The PDK used here is ASAP7 with modified .lib files: the timing, capacitance and power values were changed, while the .lef, .gds and wire RC files are unchanged. All results below are for the modified .lib, and differ from what the original PDK gives.

--- config.mk ---
export PLATFORM = asap7
export DESIGN_NAME = deb_entrada
export DESIGN_NICKNAME = d
export VERILOG_FILES = /design/src/rtl/deb_pkg.sv /design/src/rtl/sync_ff.sv /design/src/rtl/deb_entrada.sv
export SDC_FILE = /design/constraint.sdc
export NUM_CORES = 1
export LEC_CHECK = 0
export CAP_MARGIN = 20
export CORE_UTILIZATION = 35
export CORNER = WC
export CTS_BUF_LIST = BUFx8_ASAP7_75t_R
export CTS_CLUSTER_DIAMETER = 50
export DETAILED_ROUTE_END_ITERATION = 16
export DONT_BUFFER_PORTS = 1
export PLACE_DENSITY_LB_ADDON = 0.3
export SYNTH_ARGS = -nofsm -noshare
export SYNTH_HDL_FRONTEND = slang
export SYNTH_SLANG_ARGS = --single-unit
export WC_NLDM_LIB_FILES = /design/modified/asap7sc7p5t_AO_RVT_SS_nldm_211120.lib /design/modified/asap7sc7p5t_INVBUF_RVT_SS_nldm_220122.lib /design/modified/asap7sc7p5t_OA_RVT_SS_nldm_211120.lib /design/modified/asap7sc7p5t_SIMPLE_RVT_SS_nldm_211120.lib /design/modified/asap7sc7p5t_SEQ_RVT_SS_nldm_220123.lib
--- constraint.sdc ---
# times in ps, capacitances in fF
create_clock -name clk -period 1200 [get_ports clk]
set_clock_uncertainty 10 [all_clocks]
set_input_delay 300 -clock clk [delete_from_list [all_inputs] [get_ports clk]]
set_output_delay 300 -clock clk [all_outputs]
set_load 0.5 [all_outputs]
--- src/rtl/deb_pkg.sv ---
// Shared types and default constants for the raw-input debounce conditioner.
package deb_pkg;

  typedef enum logic [1:0] {
    LOW    = 2'b00,
    CHK_HI = 2'b01,
    HIGH   = 2'b10,
    CHK_LO = 2'b11
  } deb_state_e;

  localparam int DEF_SYNC_STAGES   = 2;
  localparam int DEF_STABLE_CYCLES = 4;
  localparam int DEF_HOLD_CYCLES   = 16;
  localparam int DEF_CNT_W         = 8;

endpackage

--- src/rtl/sync_ff.sv ---
// Flop-chain synchronizer for a single asynchronous input bit.
module sync_ff #(
  parameter int STAGES = 2
) (
  input  logic clk,
  input  logic rst_n,
  input  logic d,
  output logic q
);

  logic [STAGES-1:0] chain;

  always_ff @(posedge clk or negedge rst_n) begin
    if (!rst_n) chain <= '0;
    else        chain <= {chain[STAGES-2:0], d};
  end

  assign q = chain[STAGES-1];

endmodule

--- src/rtl/deb_entrada.sv ---
// Raw button/switch conditioner: synchronizer, stability filter, edge and long-press pulses.
//   state  | meaning
//   LOW    | level 0, waiting for synchronized input to go high
//   CHK_HI | input high, counting stable cycles before asserting level
//   HIGH   | level 1, hold timer running toward long press
//   CHK_LO | input low, counting stable cycles before dropping level
module deb_entrada
  import deb_pkg::*;
#(
  parameter int SYNC_STAGES   = DEF_SYNC_STAGES,
  parameter int STABLE_CYCLES = DEF_STABLE_CYCLES,
  parameter int HOLD_CYCLES   = DEF_HOLD_CYCLES,
  parameter int CNT_W         = DEF_CNT_W
) (
  input  logic clk,
  input  logic clear_n,
  input  logic raw_in,
  output logic level,
  output logic rise,
  output logic fall,
  output logic long_press
);

  localparam logic [CNT_W-1:0] STAB_LAST = CNT_W'(STABLE_CYCLES - 1);
  localparam logic [CNT_W-1:0] HOLD_LAST = CNT_W'(HOLD_CYCLES - 1);
  localparam logic [CNT_W-1:0] ONE       = CNT_W'(1);

  logic s;

  sync_ff #(.STAGES(SYNC_STAGES)) u_sync (
    .clk   (clk),
    .rst_n (clear_n),
    .d     (raw_in),
    .q     (s)
  );

  deb_state_e       state, state_nxt;
  logic [CNT_W-1:0] stab_cnt, stab_nxt;
  logic [CNT_W-1:0] hold_cnt, hold_nxt;
  logic             long_done, done_nxt;
  logic             level_nxt, rise_nxt, fall_nxt, lp_nxt;

  always_ff @(posedge clk or negedge clear_n) begin
    if (!clear_n) begin
      state      <= LOW;
      stab_cnt   <= '0;
      hold_cnt   <= '0;
      long_done  <= 1'b0;
      level      <= 1'b0;
      rise       <= 1'b0;
      fall       <= 1'b0;
      long_press <= 1'b0;
    end else begin
      state      <= state_nxt;
      stab_cnt   <= stab_nxt;
      hold_cnt   <= hold_nxt;
      long_done  <= done_nxt;
      level      <= level_nxt;
      rise       <= rise_nxt;
      fall       <= fall_nxt;
      long_press <= lp_nxt;
    end
  end

  always_comb begin
    state_nxt = state;
    stab_nxt  = stab_cnt;
    hold_nxt  = hold_cnt;
    done_nxt  = long_done;
    level_nxt = level;
    rise_nxt  = 1'b0;
    fall_nxt  = 1'b0;
    lp_nxt    = 1'b0;
    case (state)
      LOW: begin
        level_nxt = 1'b0;
        if (s) begin
          state_nxt = CHK_HI;
          stab_nxt  = ONE;
        end else begin
          stab_nxt  = '0;
        end
      end
      CHK_HI: begin
        if (!s) begin
          state_nxt = LOW;
          stab_nxt  = '0;
        end else if (stab_cnt == STAB_LAST) begin
          state_nxt = HIGH;
          level_nxt = 1'b1;
          rise_nxt  = 1'b1;
          stab_nxt  = '0;
          hold_nxt  = '0;
          done_nxt  = 1'b0;
        end else begin
          stab_nxt  = stab_cnt + ONE;
        end
      end
      HIGH: begin
        level_nxt = 1'b1;
        // Hold timer saturates at its terminal count; long_done makes the pulse one-shot.
        if (hold_cnt == HOLD_LAST) begin
          if (!long_done) begin
            lp_nxt   = 1'b1;
            done_nxt = 1'b1;
          end
        end else begin
          hold_nxt = hold_cnt + ONE;
        end
        if (!s) begin
          state_nxt = CHK_LO;
          stab_nxt  = ONE;
        end
      end
      CHK_LO: begin
        if (s) begin
          state_nxt = HIGH;
          stab_nxt  = '0;
        end else if (stab_cnt == STAB_LAST) begin
          state_nxt = LOW;
          level_nxt = 1'b0;
          fall_nxt  = 1'b1;
          stab_nxt  = '0;
        end else begin
          stab_nxt  = stab_cnt + ONE;
        end
      end
      default: begin
        state_nxt = LOW;
        level_nxt = 1'b0;
        stab_nxt  = '0;
      end
    endcase
  end

endmodule

--- asap7_excerpts/config.mk ---
# From asap7/config.mk (excerpt)
# The design's config.mk overrides what is set with ?=.
export DONT_USE_CELLS          = *x1p*_ASAP7* *xp*_ASAP7*
export DONT_USE_CELLS          += SDF* ICG*
export MIN_ROUTING_LAYER       ?= M2
export MIN_CLK_ROUTING_LAYER   ?= M4
export MAX_ROUTING_LAYER       ?= M7
--- asap7_excerpts/tech.lef ---
# From asap7/lef/asap7_tech_1x_201209.lef (excerpt)
LAYER M1
  TYPE ROUTING ;
  DIRECTION VERTICAL ;
  PITCH 0.036 ;
  WIDTH 0.018 ;
END M1
LAYER M2
  TYPE ROUTING ;
  DIRECTION HORIZONTAL ;
  WIDTH 0.018 ;
  PITCH 0.045 0.036 ;
END M2
LAYER M3
  TYPE ROUTING ;
  DIRECTION VERTICAL ;
  PITCH 0.036 ;
  WIDTH 0.018 ;
END M3
LAYER M4
  TYPE ROUTING ;
  DIRECTION HORIZONTAL ;
  PITCH 0.048 ;
  WIDTH 0.024 ;
END M4
LAYER M5
  TYPE ROUTING ;
  DIRECTION VERTICAL ;
  PITCH 0.048 ;
  WIDTH 0.024 ;
END M5
LAYER M6
  TYPE ROUTING ;
  DIRECTION HORIZONTAL ;
  PITCH 0.064 ;
  WIDTH 0.032 ;
END M6
LAYER M7
  TYPE ROUTING ;
  DIRECTION VERTICAL ;
  PITCH 0.064 ;
  WIDTH 0.032 ;
  TYPE ROUTING ;
  DIRECTION VERTICAL ;
END M7
# From asap7/lef/asap7sc7p5t_28_R_1x_220121a.lef (excerpt)
SITE asap7sc7p5t
  CLASS CORE ;
  SIZE 0.054 BY 0.270 ;
END asap7sc7p5t
--- asap7_excerpts/setRC.tcl ---
# From asap7/setRC.tcl (excerpt)
# kohm/um and fF/um, for estimates until the routed wires are extracted.
set_layer_rc -layer M2 -resistance 4.62311E-02 -capacitance 1.84542E-01
set_layer_rc -layer M3 -resistance 3.63251E-02 -capacitance 1.53955E-01
set_layer_rc -layer M4 -resistance 2.03083E-02 -capacitance 1.89434E-01
set_layer_rc -layer M5 -resistance 1.93005E-02 -capacitance 1.71593E-01
set_layer_rc -layer M6 -resistance 1.18619E-02 -capacitance 1.76146E-01
set_layer_rc -layer M7 -resistance 1.25311E-02 -capacitance 1.47030E-01
set_wire_rc -signal -resistance 3.23151E-02 -capacitance 1.73323E-01
set_wire_rc -clock -resistance 5.13971E-02 -capacitance 1.44549E-01
--- asap7_excerpts/modified/cells.lib ---
/* modified .lib (not the original values) */
/* Excerpt of the modified library that the flow read. It holds, for a selection of cell families,
   the type with the most total area after synthesis (run 1). Some cells of the worst setup path
   after layout (run 1) are included. Some of that path's arcs have their delay table, with only the
   index points near the path's slews and loads. Where several tables fit an arc's edges, the
   slowest sets its delay; tables that set no delay on this path are left out. Further tables are
   examples, with their first few index points only. Units and nominal conditions, the same in each
   file, are given once. Everything else is left out. */
/* /design/modified/asap7sc7p5t_AO_RVT_SS_nldm_211120.lib (modified) */
library (asap7sc7p5t_AO_RVT_SS_nldm_211120) {
  delay_model : table_lookup;
  capacitive_load_unit (1,ff);
  leakage_power_unit : "1pW";
  time_unit : "1ps";
  voltage_unit : "1V";
  nom_voltage : 0.63;
  lu_table_template (delay_template_7x7_x1) {
    variable_1 : input_net_transition;
    variable_2 : total_output_net_capacitance;
  }
  cell (AOI221x1_ASAP7_75t_R) {
    area : 0.20412;
    leakage_power () {
      value : 2700.48;
    }
    pin (Y) {
      direction : output;
      function : "(!A1 * !B1 * !C) + (!A1 * !B2 * !C) + (!A2 * !B1 * !C) + (!A2 * !B2 * !C)";
      timing () {
        related_pin : "A1";
        timing_sense : negative_unate;
        timing_type : combinational;
        cell_rise (delay_template_7x7_x1) {
          index_1 ("5, 10, 20");
          index_2 ("0.72, 1.44, 2.88");
          values ( \
            "29.9982, 39.9499, 59.6608", \
            "32.043, 42.043, 61.8156", \
            "35.2898, 45.363, 65.2006" \
          );
        }
      }
    }
    pin (A1) {
      direction : input;
      capacitance : 1.0261;
    }
    pin (A2) {
      direction : input;
      capacitance : 0.96966;
    }
    pin (B1) {
      direction : input;
      capacitance : 1.02767;
    }
    pin (B2) {
      direction : input;
      capacitance : 0.977791;
    }
    pin (C) {
      direction : input;
      capacitance : 1.02078;
    }
  }
}
/* /design/modified/asap7sc7p5t_INVBUF_RVT_SS_nldm_220122.lib (modified) */
library (asap7sc7p5t_INVBUF_RVT_SS_nldm_211120) {
  lu_table_template (delay_template_7x7_x1) {
    variable_1 : input_net_transition;
    variable_2 : total_output_net_capacitance;
  }
  power_lut_template (power_template_7x7_x1) {
    variable_1 : input_transition_time;
    variable_2 : total_output_net_capacitance;
  }
  cell (BUFx2_ASAP7_75t_R) {
    area : 0.0729;
    leakage_power () {
      value : 3583.21;
    }
    pin (Y) {
      direction : output;
      function : "A";
      timing () {
        related_pin : "A";
        timing_sense : positive_unate;
        timing_type : combinational;
        cell_rise (delay_template_7x7_x1) {
          index_1 ("5, 10");
          index_2 ("1.44, 2.88, 5.76");
          values ( \
            "34.1699, 41.5867, 55.1116", \
            "36.8259, 44.2758, 57.6615" \
          );
        }
      }
    }
    pin (A) {
      direction : input;
      capacitance : 0.511565;
    }
  }
  cell (INVx1_ASAP7_75t_R) {
    area : 0.04374;
    leakage_power () {
      value : 1046.59;
    }
    pin (Y) {
      direction : output;
      function : "!A";
      timing () {
        related_pin : "A";
        timing_sense : negative_unate;
        timing_type : combinational;
        cell_rise (delay_template_7x7_x1) {
          index_1 ("40, 80, 160");
          index_2 ("2.88, 5.76, 11.52, 23.04");
          values ( \
            "56.4659, 84.6806, 140.786, 253.03", \
            "76.3837, 107.924, 164.204, 276.093", \
            "102.991, 147.218, 210.903, 323.188" \
          );
        }
      }
      internal_power () {
        related_pin : "A";
        rise_power (power_template_7x7_x1) {
          index_1 ("5, 10");
          index_2 ("0.72, 1.44, 2.88");
          values ( \
            "0.0690324, 0.0700981, 0.0708557", \
            "0.0670591, 0.0685781, 0.0694711" \
          );
        }
      }
    }
    pin (A) {
      direction : input;
      capacitance : 0.607704;
    }
  }
}
/* /design/modified/asap7sc7p5t_OA_RVT_SS_nldm_211120.lib (modified) */
library (asap7sc7p5t_OA_RVT_SS_nldm_211120) {
  lu_table_template (delay_template_7x7_x1) {
    variable_1 : input_net_transition;
    variable_2 : total_output_net_capacitance;
  }
  power_lut_template (power_template_7x7_x1) {
    variable_1 : input_transition_time;
    variable_2 : total_output_net_capacitance;
  }
  cell (OAI21x1_ASAP7_75t_R) {
    area : 0.11664;
    leakage_power () {
      value : 4047.53;
    }
    pin (Y) {
      direction : output;
      function : "(!A1 * !A2) + (!B)";
      timing () {
        related_pin : "B";
        timing_sense : negative_unate;
        timing_type : combinational;
        when : "(!A1 * A2)";
        cell_rise (delay_template_7x7_x1) {
          index_1 ("20, 40, 80");
          index_2 ("0.72, 1.44");
          values ( \
            "18.1153, 22.2159", \
            "23.9128, 29.6399", \
            "31.0877, 39.2015" \
          );
        }
      }
      internal_power () {
        related_pin : "B";
        when : "(!A1 * A2)";
        rise_power (power_template_7x7_x1) {
          index_1 ("5, 10, 20");
          index_2 ("0.72, 1.44");
          values ( \
            "0.179616, 0.181863", \
            "0.176423, 0.178666", \
            "0.172118, 0.175139" \
          );
        }
      }
    }
    pin (A1) {
      direction : input;
      capacitance : 1.34699;
    }
    pin (A2) {
      direction : input;
      capacitance : 1.14542;
    }
    pin (B) {
      direction : input;
      capacitance : 1.5295;
    }
  }
}
/* /design/modified/asap7sc7p5t_SIMPLE_RVT_SS_nldm_211120.lib (modified) */
library (asap7sc7p5t_SIMPLE_RVT_SS_nldm_211120) {
  lu_table_template (delay_template_7x7_x1) {
    variable_1 : input_net_transition;
    variable_2 : total_output_net_capacitance;
  }
  cell (AND4x1_ASAP7_75t_R) {
    area : 0.10206;
    leakage_power () {
      value : 2766.8;
    }
    pin (Y) {
      direction : output;
      function : "(A * B * C * D)";
      timing () {
        related_pin : "A";
        timing_sense : positive_unate;
        timing_type : combinational;
        cell_rise (delay_template_7x7_x1) {
          index_1 ("5, 10, 20");
          index_2 ("0.72, 1.44, 2.88");
          values ( \
            "45.0601, 52.5518, 65.2649", \
            "46.2544, 53.7194, 66.3376", \
            "48.9533, 56.4249, 69.0606" \
          );
        }
      }
    }
    pin (A) {
      direction : input;
      capacitance : 0.530939;
    }
    pin (B) {
      direction : input;
      capacitance : 0.490503;
    }
    pin (C) {
      direction : input;
      capacitance : 0.487017;
    }
    pin (D) {
      direction : input;
      capacitance : 0.505422;
    }
  }
  cell (NAND2x1_ASAP7_75t_R) {
    area : 0.08748;
    leakage_power () {
      value : 2590.55;
    }
    pin (Y) {
      direction : output;
      function : "(!A) + (!B)";
      timing () {
        related_pin : "B";
        timing_sense : negative_unate;
        timing_type : combinational;
        cell_fall (delay_template_7x7_x1) {
          index_1 ("160, 320");
          index_2 ("5.76, 11.52, 23.04");
          values ( \
            "130.856, 188.357, 276.418", \
            "172.804, 250.63, 369.445" \
          );
        }
      }
    }
    pin (A) {
      direction : input;
      capacitance : 0.906401;
    }
    pin (B) {
      direction : input;
      capacitance : 0.905955;
    }
  }
  cell (NOR2x1_ASAP7_75t_R) {
    area : 0.08748;
    leakage_power () {
      value : 3151.39;
    }
    pin (Y) {
      direction : output;
      function : "(!A * !B)";
      timing () {
        related_pin : "A";
        timing_sense : negative_unate;
        timing_type : combinational;
        cell_rise (delay_template_7x7_x1) {
          index_1 ("5, 10, 20");
          index_2 ("0.72, 1.44");
          values ( \
            "13.5264, 18.037", \
            "15.1095, 19.6536", \
            "17.8501, 22.4281" \
          );
        }
      }
    }
    pin (A) {
      direction : input;
      capacitance : 0.977813;
    }
    pin (B) {
      direction : input;
      capacitance : 0.99388;
    }
  }
  cell (OR3x1_ASAP7_75t_R) {
    area : 0.08748;
    leakage_power () {
      value : 1946.82;
    }
    pin (Y) {
      direction : output;
      function : "(A) + (B) + (C)";
    }
    pin (A) {
      direction : input;
      capacitance : 0.576638;
    }
    pin (B) {
      direction : input;
      capacitance : 0.536448;
    }
    pin (C) {
      direction : input;
      capacitance : 0.536995;
    }
  }
  cell (OR4x2_ASAP7_75t_R) {
    area : 0.11664;
    pin (Y) {
      direction : output;
      function : "(A) + (B) + (C) + (D)";
      timing () {
        related_pin : "C";
        timing_sense : positive_unate;
        timing_type : combinational;
        cell_fall (delay_template_7x7_x1) {
          index_1 ("80, 160, 320");
          index_2 ("1.44, 2.88");
          values ( \
            "128.218, 139.566", \
            "144.653, 156.522", \
            "170.886, 183.381" \
          );
        }
      }
    }
    pin (A) {
      direction : input;
      capacitance : 0.580025;
    }
    pin (B) {
      direction : input;
      capacitance : 0.533156;
    }
    pin (C) {
      direction : input;
      capacitance : 0.530666;
    }
    pin (D) {
      direction : input;
      capacitance : 0.549449;
    }
  }
  cell (TIEHIx1_ASAP7_75t_R) {
    area : 0.04374;
    leakage_power () {
      value : 1.92977;
    }
    pin (H) {
      direction : output;
      function : "1";
    }
  }
  cell (XNOR2x2_ASAP7_75t_R) {
    area : 0.16038;
    leakage_power () {
      value : 7806.3;
    }
    pin (Y) {
      direction : output;
      function : "(A * B) + (!A * !B)";
      timing () {
        related_pin : "A";
        timing_sense : positive_unate;
        timing_type : combinational;
        when : "B";
        cell_rise (delay_template_7x7_x1) {
          index_1 ("5, 10, 20");
          index_2 ("1.44, 2.88");
          values ( \
            "37.382, 44.2809", \
            "38.9334, 45.8347", \
            "41.9911, 48.8797" \
          );
        }
      }
    }
    pin (A) {
      direction : input;
      capacitance : 1.21796;
    }
    pin (B) {
      direction : input;
      capacitance : 1.15937;
    }
  }
}
/* /design/modified/asap7sc7p5t_SEQ_RVT_SS_nldm_220123.lib (modified) */
library (asap7sc7p5t_SEQ_RVT_SS_nldm_220123) {
  lu_table_template (delay_template_7x7) {
    variable_1 : input_net_transition;
    variable_2 : total_output_net_capacitance;
  }
  power_lut_template (passive_power_template_7x1) {
    variable_1 : input_transition_time;
  }
  cell (DFFASRHQNx1_ASAP7_75t_R) {
    area : 0.37908;
    leakage_power () {
      value : 5405.93;
    }
    pin (QN) {
      direction : output;
      function : "IQN";
      timing () {
        related_pin : "CLK";
        timing_sense : non_unate;
        timing_type : rising_edge;
        cell_fall (delay_template_7x7) {
          index_1 ("20, 40, 80");
          index_2 ("5.76, 11.52");
          values ( \
            "148.175, 185.432", \
            "156.041, 193.338", \
            "168.665, 205.968" \
          );
        }
      }
    }
    pin (CLK) {
      direction : input;
      capacitance : 0.572856;
      internal_power () {
        when : "(!D * !RESETN * !SETN * !QN)";
        rise_power (passive_power_template_7x1) {
          index_1 ("5, 10");
          values ( \
            "0.169814, 0.168557" \
          );
        }
      }
    }
    pin (D) {
      direction : input;
      capacitance : 0.696711;
    }
    pin (RESETN) {
      direction : input;
      capacitance : 0.929313;
    }
    pin (SETN) {
      direction : input;
      capacitance : 1.35486;
    }
    ff (IQN,IQNN) {
      clear : "!SETN";
      clocked_on : "CLK";
      next_state : "!D";
      preset : "!RESETN";
    }
  }
}
The following results are with the modified .lib, not the original.
# Use of the excerpt's cells after synthesis (run 1)
# synth_cell_usage
cell,n,total_area_um2
DFFASRHQNx1,25,9.477
OAI21x1,10,1.166
INVx1,19,0.831
AND4x1,7,0.714
NAND2x1,8,0.700
OR3x1,8,0.700
NOR2x1,6,0.525
XNOR2x2,3,0.481
AOI221x1,2,0.408
BUFx2,5,0.364
OR4x2,3,0.350
TIEHIx1,1,0.044
other types (21),43,5.351
all cells,140,21.112

# Slew, load and delay along the final worst setup path (run 1)
# Loads are pin plus wire capacitance. Wire resistance can move a delay away from a plain table lookup.
# layout_path_start
path_kind,register -> register
launch_clock_arrival_ps,96.4
# layout_path_arcs
cell,arc,edges,wire_delay_in_ps,in_slew_ps,load_cap_fF,cell_delay_ps,t_out_ps
DFFASRHQNx1,CLK -> QN,rise -> fall,0.0,41.3,10.12,184.0,280.4
INVx1,A -> Y,fall -> rise,0.6,153.5,7.77,165.9,446.9
NAND2x1,B -> Y,rise -> fall,0.3,220.4,6.12,150.4,597.6
OR4x2,C -> Y,fall -> fall,1.0,186.9,1.68,151.0,749.6
OAI21x1,B -> Y,fall -> rise,0.2,49.7,0.75,25.9,775.7
# layout_path_end
arrival_ps,775.8
required_time_ps,1250.2
slack_ps,474.4

The following results are with the modified .lib, not the original.
==> out/results.tsv, run 1 <==
stage	metric	value	unit
route	routed len/inst	1.51	um
sta	final-report max-slew violation count	0	
synthesis	Simple-Gate Fraction of Synth Area	22.7	%
clock_tree	setup bufs post-CTS	0	
worst_setup_path	CP top delay family	simple AND/OR/NAND/NOR gates	
synthesis	XOR/XNOR Fraction of Synth Area	3.04	%
clock_tree	Longest Clk Path Bufs	2	
synthesis	Netlist cell types	33	
clock_tree	clock transition at the registers of the reported paths	41	ps
run	max cap viols	0	
synthesis	top-area cell type share of the netlist area	44.9	%
layout	post-route cell area	23.5	um^2
sta	crit share post-route	60.5	%
clock_tree	Clk Latency, worst-skew pair	96	ps
layout	Final #Nets	163	
clock_tree	total CTS buffers	3	
clock_tree	# hold bufs at CTS	0	
sta	setup TNS	0	ps
clock_tree	CTS root buf	BUFx8	
worst_setup_path	CP endpoint kind	flip-flop	
outcome	status	finished clean	
synthesis	synthesized area per cell	0.151	um^2
floorplanning	die width	9.77	um
route	vias	1294	
synthesis	Warnings, synthesis	1	
synthesis	cell taking the most area after synthesis	DFFASRHQNx1	
synthesis	Seq/Total Area, Yosys	44.9	%
grt	Overflow after GRT	0	
sta	Fin. Hold Viols	0	
sta	min cycle time layout	726	ps
worst_setup_path	WS Path Type	reg2reg	
synthesis	Compound-Gate Fraction of Synth Area	21.0	%
grt	first-pass GRT wire length	551	um
worst_setup_path	CP max FO	12	
grt	largest net degree at the start of global routing	26	
placed_design	RePlAce Congestion	0.552	
placed_design	Placement Cell Area	22.9	um^2
layout	Syn-to-layout area delta	11.2	%
grt	GRT Util Overall	4.40	%
sta	final setup violation count	0	
synthesis	cells after synthesis	140	
worst_setup_path	slowest stage cell on the critical path	DFFASRHQNx1	
route	antenna-violating nets left	0	
worst_setup_path	critical path startpoint category	flip-flop	
synthesis	largest family of logic cells by synthesized area	simple AND/OR/NAND/NOR gates	
route	Initial DRT Pass Iterations	3	
sta	WHS	78.5	ps
sta	normalized max-slew margin	28.8	%
power	peak supply drop	0.764	mV
worst_setup_path	number of buffers and inverters on the critical path	1	
route	vias per inst	6.02	
placed_design	placed wire-length estimate	243	um
worst_setup_path	CP required	1250	ps
sta	RSZ-0062 raised after global routing	no	
worst_setup_path	worst path cell trace	INVx1, NAND2x1, OR4x2, OAI21x1	
sta	FMAX	1.38	GHz
floorplanning	Starting Density	36.2	%
floorplanning	Die Height	9.77	um
placed_design	Port Buffer Count	0	
layout	n_diodes	0	
route	routed wire length	324	um
sta	Tightest Pin Transition	228	ps
route	DRC violations left	0	
floorplanning	I/O pins	7	
clock_tree	CTS tree	built	
clock_tree	CTS resizes	0	
layout	fraction of layout cells with a size suffix above 1	22.0	%
synthesis	register bit total from synthesis	25	
power	leakage	384	nW
floorplanning	FP Rows	28	
route	initial DRC count	51	
clock_tree	total clock sinks	25	
power	Power Density	2580	nW/um^2
worst_setup_path	crit path DAT	776	ps
synthesis	Synth area leaders	DFFASRHQNx1, OAI21x1, INVx1	
floorplanning	die area	95.4	um^2
layout	most frequent cells in the layout	DFFASRHQNx1, TIEHIx1, INVx1	
synthesis	Cell Area, Synth	21.1	um^2
worst_setup_path	crit-path max cell delay	184	ps
grt	vias in the first global route	1198	
power	Design Power	0.0000605	W
synthesis	Adder-Cell Fraction of Synth Area	0	%
clock_tree	# H-tree levels	1	
hold_path	Worst Hold Class	reg2reg	
floorplanning	Core Footprint	58.4	um^2
## sequential cells by signal, indices dropped and copies added, names as in the netlist
signal	count
level	1
u_sync.chain	2
long_done	1
fall	1
stab_cnt	8
long_press	1
hold_cnt	8
state	2
rise	1
## final timing paths
kind                                 start               to  slack, ps  cells after the start
max                               state[1]      hold_cnt[5]        474                      4
min                        u_sync.chain[0]  u_sync.chain[1]         79                      1
max reg2reg                       state[1]      hold_cnt[5]        474                      4
min in group asynchronous          clear_n      stab_cnt[4]        150                      0
min reg2reg                u_sync.chain[0]  u_sync.chain[1]         79                      1
max in group asynchronous          clear_n      hold_cnt[6]       1012                      0
## kinds of logic (layout without fill, tap and decap cells)
kind of cell	after synthesis	in the layout
other	1	25
xor gates and xnor gates	4	4
and+or+nand+nor	49	49
AOI/OAI and AO/OA	33	33
buffers and inverters	28	23
DFF	25	25
## power breakdown
group / switching, W / internal, W / leakage [nW]
registers: 0.00000897 / 0.0000156 / 68.5
logic: 0.0000147 / 0.00000945 / 296
clock network: 0.00000688 / 0.00000450 / 19.3
## metal layers
| layer | track usage (%) | wire (um) | up-vias |
|---|---|---|---|
| M6 | 0 | 0 | 0 |
| M7 | 0 | 0 | - |
| M4 | 1.01 | 20 | 1 |
| M1 | - | - | 506 |
| M3 | 8.64 | 162 | 42 |
| M2 | 10.4 | 136 | 745 |
| M5 | 1.32 | 4 | 0 |
## through the flow
stage                     setup slack (ps)  cells  utilization [%]
after floorplan                        563    164                -
after global placement                 493    211             39.2
after detailed placement               479    211             39.2
after CTS                              477    215             40.2
after global routing                   450    215             40.2
final                                  474    215             40.2
## layout make-up
type	count	area, um^2
multi-input cells	86	9.87
flip-flops and latches	25	9.48
fillers	294	34.9
clock inverters	1	0.0437
inverters	19	0.831
clock buffers	3	0.525
well taps	56	1.63
tie cells	25	1.09
## cells in the mapped netlist (all sizes together)
library cell,count
OAI22,2
AOI21,1
AND4,8
AND5,1
AO32,1
AO31,1
DFFASRHQN,25
OA211,5
AOI221,2
TIEHI,1
NOR2,6
NAND2,8
BUF,9
XNOR2,3
OR5,1
OA33,2
AND3,3
AND2,4
AO22,1
OR4,6
XOR2,1
INV,19
OR2,4
OR3,8
OAI21,10
AO21,1
OA221,1
AOI211,2
OA21,4
No activity file was read; power rests on OpenSTA's default activity.
==> run 2: changes to the inputs <==
==> constraint.sdc (replaced) <==
# times in ps, capacitances in fF
create_clock -name clk -period 695 [get_ports clk]
set_clock_uncertainty 10 [all_clocks]
set_input_delay 173.75 -clock clk [delete_from_list [all_inputs] [get_ports clk]]
set_output_delay 173.75 -clock clk [all_outputs]
set_load 0.5 [all_outputs]
The following results are with the modified .lib, not the original.
==> run 2 against run 1 <==
Effect of this change: final cell count rose by 3.3%; design area rose by 2.2%; clock-buffer cell count did not move; first-iteration DRC count fell by 27%; global-route usage rose by 0.32 points; sequential power rose by 40%.
==> out/results.tsv, run 2 (synthesis gave the netlist of run 1 again) <==
stage	metric	value	unit
placed_design	RePlAce Congestion	0.580	
layout	Top Registers	hold_cnt (8), stab_cnt (8)	
route	vias	1363	
placed_design	Placement Cell Area	23.4	um^2
worst_setup_path	Critical R2R Capture	hold_cnt[1]	
worst_setup_path	WS Path Type	reg2reg	
clock_tree	setup bufs post-CTS	0	
sta	FMAX	1.65	GHz
layout	most frequent cells in the layout	DFFASRHQNx1, TIEHIx1, INVx1	
floorplanning	FP Rows	28	
clock_tree	clock transition at the registers of the reported paths	41	ps
route	routed len/inst	1.59	um
route	initial DRC count	37	
grt	vias in the first global route	1230	
power	sw power	0.0000546	W
sta	Fin. Hold Viols	0	
worst_setup_path	CP max FO	6	
route	DRC violations left	0	
sta	setup ws final	89.1	ps
floorplanning	die width	9.77	um
sta	final setup violation count	0	
route	routed wire length	353	um
floorplanning	Die Height	9.77	um
power	Sw Ratio	50.8	%
grt	GRT Util Overall	4.72	%
worst_setup_path	R2R Path Start	hold_cnt[2]	
clock_tree	CTS tree	built	
floorplanning	Starting Density	36.2	%
sta	final-report max-slew violation count	0	
worst_setup_path	crit path DAT	652	ps
clock_tree	Longest Clk Path Bufs	2	
worst_setup_path	reg2reg path depth	4	
worst_setup_path	flop2flop setup slack	89	ps
sta	Tightest Pin Transition	215	ps
layout	Syn-to-layout area delta	13.6	%
worst_setup_path	CP required	741	ps
clock_tree	total clock sinks	25	
power	Internal	0.0000525	W
route	antenna-violating nets left	0	
placed_design	Port Buffer Count	0	
sta	crit share post-route	87.2	%
layout	n_diodes	0	
sta	min cycle time layout	606	ps
sta	WHS	24.2	ps
sta	normalized max-slew margin	33.0	%
floorplanning	die area	95.4	um^2
layout	Final #Nets	170	
clock_tree	# H-tree levels	1	
layout	fraction of layout cells with a size suffix above 1	25.3	%
layout	post-route cell area	24.0	um^2
placed_design	placed wire-length estimate	262	um
clock_tree	CTS resizes	0	
hold_path	Worst Hold Class	in2async	
sta	setup TNS	0	ps
sta	RSZ-0062 raised after global routing	no	
power	Power Density	4480	nW/um^2
clock_tree	Clk Latency, worst-skew pair	96	ps
clock_tree	total CTS buffers	3	
grt	Overflow after GRT	0	
run	max cap viols	0	
route	vias per inst	6.14	
route	Initial DRT Pass Iterations	3	
outcome	status	finished clean	
power	share of power burned in the clock network	18.8	%
power	sequential share of power	32.0	%
power	leakage	397	nW
grt	first-pass GRT wire length	589	um
grt	largest net degree at the start of global routing	26	
floorplanning	I/O pins	7	
clock_tree	CTS root buf	BUFx8	
worst_setup_path	CP endpoint kind	flip-flop	
floorplanning	Core Footprint	58.4	um^2
power	Comb pwr share	49.2	%
placed_design	worst slack at placement	92.0	ps
worst_setup_path	critical path startpoint category	flip-flop	
power	peak supply drop	1.14	mV
clock_tree	# hold bufs at CTS	0	
[run 2: final cells by class]
| cell class | instances | area (um^2) |
|---|---|---|
| Tap cell | 56 | 1.63 |
| Clock inverter | 1 | 0.0437 |
| Clock buffer | 3 | 0.525 |
| Tie cell | 25 | 1.09 |
| Inverter | 19 | 0.831 |
| Sequential cell | 25 | 9.48 |
| Timing Repair Buffer | 7 | 0.510 |
| Multi-Input combinational cell | 86 | 9.87 |
| Fill cell | 301 | 34.4 |
[run 2: layer usage]
layer / up-vias / GRT usage, % / routed length, um
M7: - / 0 / 0
M6: 0 / 0 / 0
M5: 0 / 1.32 / 5
M4: 3 / 0.886 / 24
M3: 74 / 9.48 / 177
M2: 766 / 11.2 / 146
M1: 520 / - / -
[run 2: stage by stage]
step | util [%] | power (W) | std cells
floorplan | - | 0.0000841 | 164
global placement | 40.1 | 0.0000869 | 218
detailed placement | 40.1 | 0.0000878 | 218
CTS | 41.1 | 0.000108 | 222
global route | 41.1 | 0.000112 | 222
finish | 41.1 | 0.000108 | 222
[run 2: worst max path at each step]
stage,start,endpoint
after floorplan,hold_cnt[3],hold_cnt[1]
after global placement,hold_cnt[0],hold_cnt[7]
after detailed placement,hold_cnt[2],hold_cnt[1]
after CTS,hold_cnt[2],hold_cnt[1]
after global routing,hold_cnt[2],hold_cnt[1]
final,hold_cnt[2],hold_cnt[1]
[run 2: power groups by stage]
stage	sequential (W)	clock [W]	combinational (W)
after global placement	0.0000349	0	0.0000520
after CTS	0.0000345	0.0000205	0.0000528
after detailed placement	0.0000352	0	0.0000526
after global routing	0.0000352	0.0000213	0.0000555
after floorplan	0.0000334	0	0.0000507
final	0.0000344	0.0000202	0.0000529
[run 2: critical path, cell delays in order (launching register included)]
cell	delay (ps)
DFFASRHQNx1	115
OR4x1	115
OR5x2	168
AO22x2	110
OAI22x1	45
==> run 3: changes to the inputs <==
--- a/config.mk
+++ b/config.mk
@@ -10,6 +10,7 @@
 export CORNER = WC
 export CTS_BUF_LIST = BUFx8_ASAP7_75t_R
 export CTS_CLUSTER_DIAMETER = 50
+export CTS_CLUSTER_SIZE = 28
 export DETAILED_ROUTE_END_ITERATION = 16
 export DONT_BUFFER_PORTS = 1
 export PLACE_DENSITY_LB_ADDON = 0.3
==> constraint.sdc (replaced) <==
# times in ps, capacitances in fF
create_clock -name clk -period 695 [get_ports clk]
set_clock_uncertainty 10 [all_clocks]
set_input_delay 139 -clock clk [delete_from_list [all_inputs] [get_ports clk]]
set_output_delay 139 -clock clk [all_outputs]
set_load 0.5 [all_outputs]
The following results are with the modified .lib, not the original.
==> run 3 against run 2 <==
Effect of this change: clock-buffer cell count stayed put; fmax hardly changed; power is 0.87% higher; sequential cell count stayed put; via count is 2.3% lower; clock power hardly changed; hold slack better by 10 ps; sequential share of layout area is 0.40 points lower; wire length is 1.1% higher; die area stayed put; design area is 1.0% higher; critical path depth stayed put; critical path type unchanged; largest cell class unchanged; largest power group unchanged; highest routed layer unchanged.
==> out/results.tsv, run 3 (synthesis gave the netlist of run 1 again) <==
stage	metric	value	unit
hold_path	Hold Path Stages	1	
worst_setup_path	WP depth	4	
worst_setup_path	WS Path Type	reg2reg	
sta	FMAX	1.65	GHz
grt	vias in the first global route	1236	
clock_tree	Clk Latency, worst-skew pair	96	ps
layout	most frequent cells in the layout	DFFASRHQNx1, TIEHIx1, INVx1	
clock_tree	CTS root buf	BUFx8	
run	max cap viols	0	
worst_setup_path	CP required	740	ps
route	routed len/inst	1.59	um
floorplanning	Core Footprint	58.4	um^2
grt	largest net degree at the start of global routing	26	
clock_tree	total clock sinks	25	
layout	Syn-to-layout area delta	14.8	%
layout	fraction of layout cells with a size suffix above 1	26.2	%
placed_design	placed wire-length estimate	262	um
floorplanning	Starting Density	36.2	%
clock_tree	setup bufs post-CTS	0	
layout	Fillers	302	
route	initial DRC count	48	
sta	crit share post-route	87.1	%
clock_tree	Longest Clk Path Bufs	2	
worst_setup_path	crit path from	hold_cnt[2]	
power	peak supply drop	1.14	mV
hold_path	Worst Hold Class	in2reg	
route	vias per inst	5.95	
worst_setup_path	number of buffers and inverters on the critical path	0	
clock_tree	# H-tree levels	1	
power	Power Density	4480	nW/um^2
floorplanning	I/O pins	7	
clock_tree	CTS tree	built	
sta	RSZ-0062 raised after global routing	no	
route	Initial DRT Pass Iterations	3	
worst_setup_path	worst path cell trace	OR4x1, OR5x2, AO22x2, OAI22x1	
placed_design	RePlAce Congestion	0.580	
route	vias	1332	
grt	Overflow after GRT	0	
worst_setup_path	R2R Path Start	hold_cnt[2]	
sta	normalized max-slew margin	32.5	%
layout	Top Registers	hold_cnt (8), stab_cnt (8)	
route	antenna-violating nets left	0	
sta	final-report max-slew violation count	0	
sta	Tightest Pin Transition	216	ps
layout	post-layout util	41.5	%
grt	GRT Util Overall	4.74	%
floorplanning	die width	9.77	um
worst_setup_path	CP top delay family	simple AND/OR/NAND/NOR gates	
worst_setup_path	CP endpoint kind	flip-flop	
placed_design	Port Buffer Count	0	
floorplanning	die area	95.4	um^2
floorplanning	Die Height	9.77	um
worst_setup_path	crit path DAT	651	ps
outcome	status	finished clean	
layout	n_diodes	0	
power	leakage	405	nW
worst_setup_path	slowest stage cell on the critical path	OR5x2	
clock_tree	clock transition at the registers of the reported paths	40	ps
sta	setup TNS	0	ps
grt	first-pass GRT wire length	594	um
sta	min cycle time layout	605	ps
layout	Final #Nets	172	
route	DRC violations left	0	
sta	final setup violation count	0	
floorplanning	FP Rows	28	
worst_setup_path	CP max FO	6	
sta	Fin. Hold Viols	0	
hold_path	hold_sp	raw_in	
worst_setup_path	reg2reg path depth	4	
worst_setup_path	critical path startpoint category	flip-flop	
worst_setup_path	crit-path max cell delay	168	ps
clock_tree	total CTS buffers	3	
route	routed wire length	357	um
run 3: layer usage:
layer | vias up | global-route usage [%] | wire [um] | part of all wire (%)
M5 | 0 | 1.32 | 4 | 1.1
M1 | 524 | - | - | -
M6 | 0 | 0 | 0 | 0
M4 | 1 | 0.844 | 21 | 5.9
M3 | 48 | 9.64 | 185 | 52
M7 | - | 0 | 0 | 0
M2 | 759 | 11.2 | 146 | 41
run 3: timing repair:
action | 4_1_cts | 5_1_grt
hold buffers | 2 | 0
setup endpoints to repair | 0 | 0
hold endpoints to repair | 26 | 0
run 3: worst paths after layout:
check,endpoint,slack [ps]
max reg2reg,hold_cnt[1],90
min in group asynchronous,stab_cnt[5],40
max in group asynchronous,stab_cnt[1],604
max,hold_cnt[1],90
min,u_sync.chain[0],35
min reg2reg,u_sync.chain[1],77
run 3: stage by stage:
| stage | cells | instance area, um^2 | total power [W] | hold WS, ps | worst slack (ps) |
|---|---|---|---|---|---|
| after floorplan | 164 | 22.2 | 0.0000841 | 77.0 | 57.9 |
| after global placement | 218 | 23.4 | 0.0000869 | 77.2 | 95.5 |
| after detailed placement | 218 | 23.4 | 0.0000878 | 78.1 | 92.0 |
| after CTS | 224 | 24.2 | 0.000109 | 33.9 | 91.1 |
| after global routing | 224 | 24.2 | 0.000113 | 32.9 | 80.5 |
| final | 224 | 24.2 | 0.000108 | 34.5 | 89.5 |
run 3: final cells by class:
type	count	area (um^2)	area share, %
clock buffer	3	0.525	2.17
clock inverter	1	0.0437	0.181
inverter	19	0.831	3.43
multi-input combinational	86	9.87	40.7
sequential	25	9.48	39.1
tap	56	1.63	6.74
tie	25	1.09	4.51
timing repair buffer	9	0.758	3.13
run 3: power breakdown:
group          internal, W  switching [W]  total (W)
registers        0.0000269     0.00000750  0.0000345
clock network   0.00000777      0.0000123  0.0000201
logic            0.0000181      0.0000356  0.0000540
total            0.0000527      0.0000554   0.000108
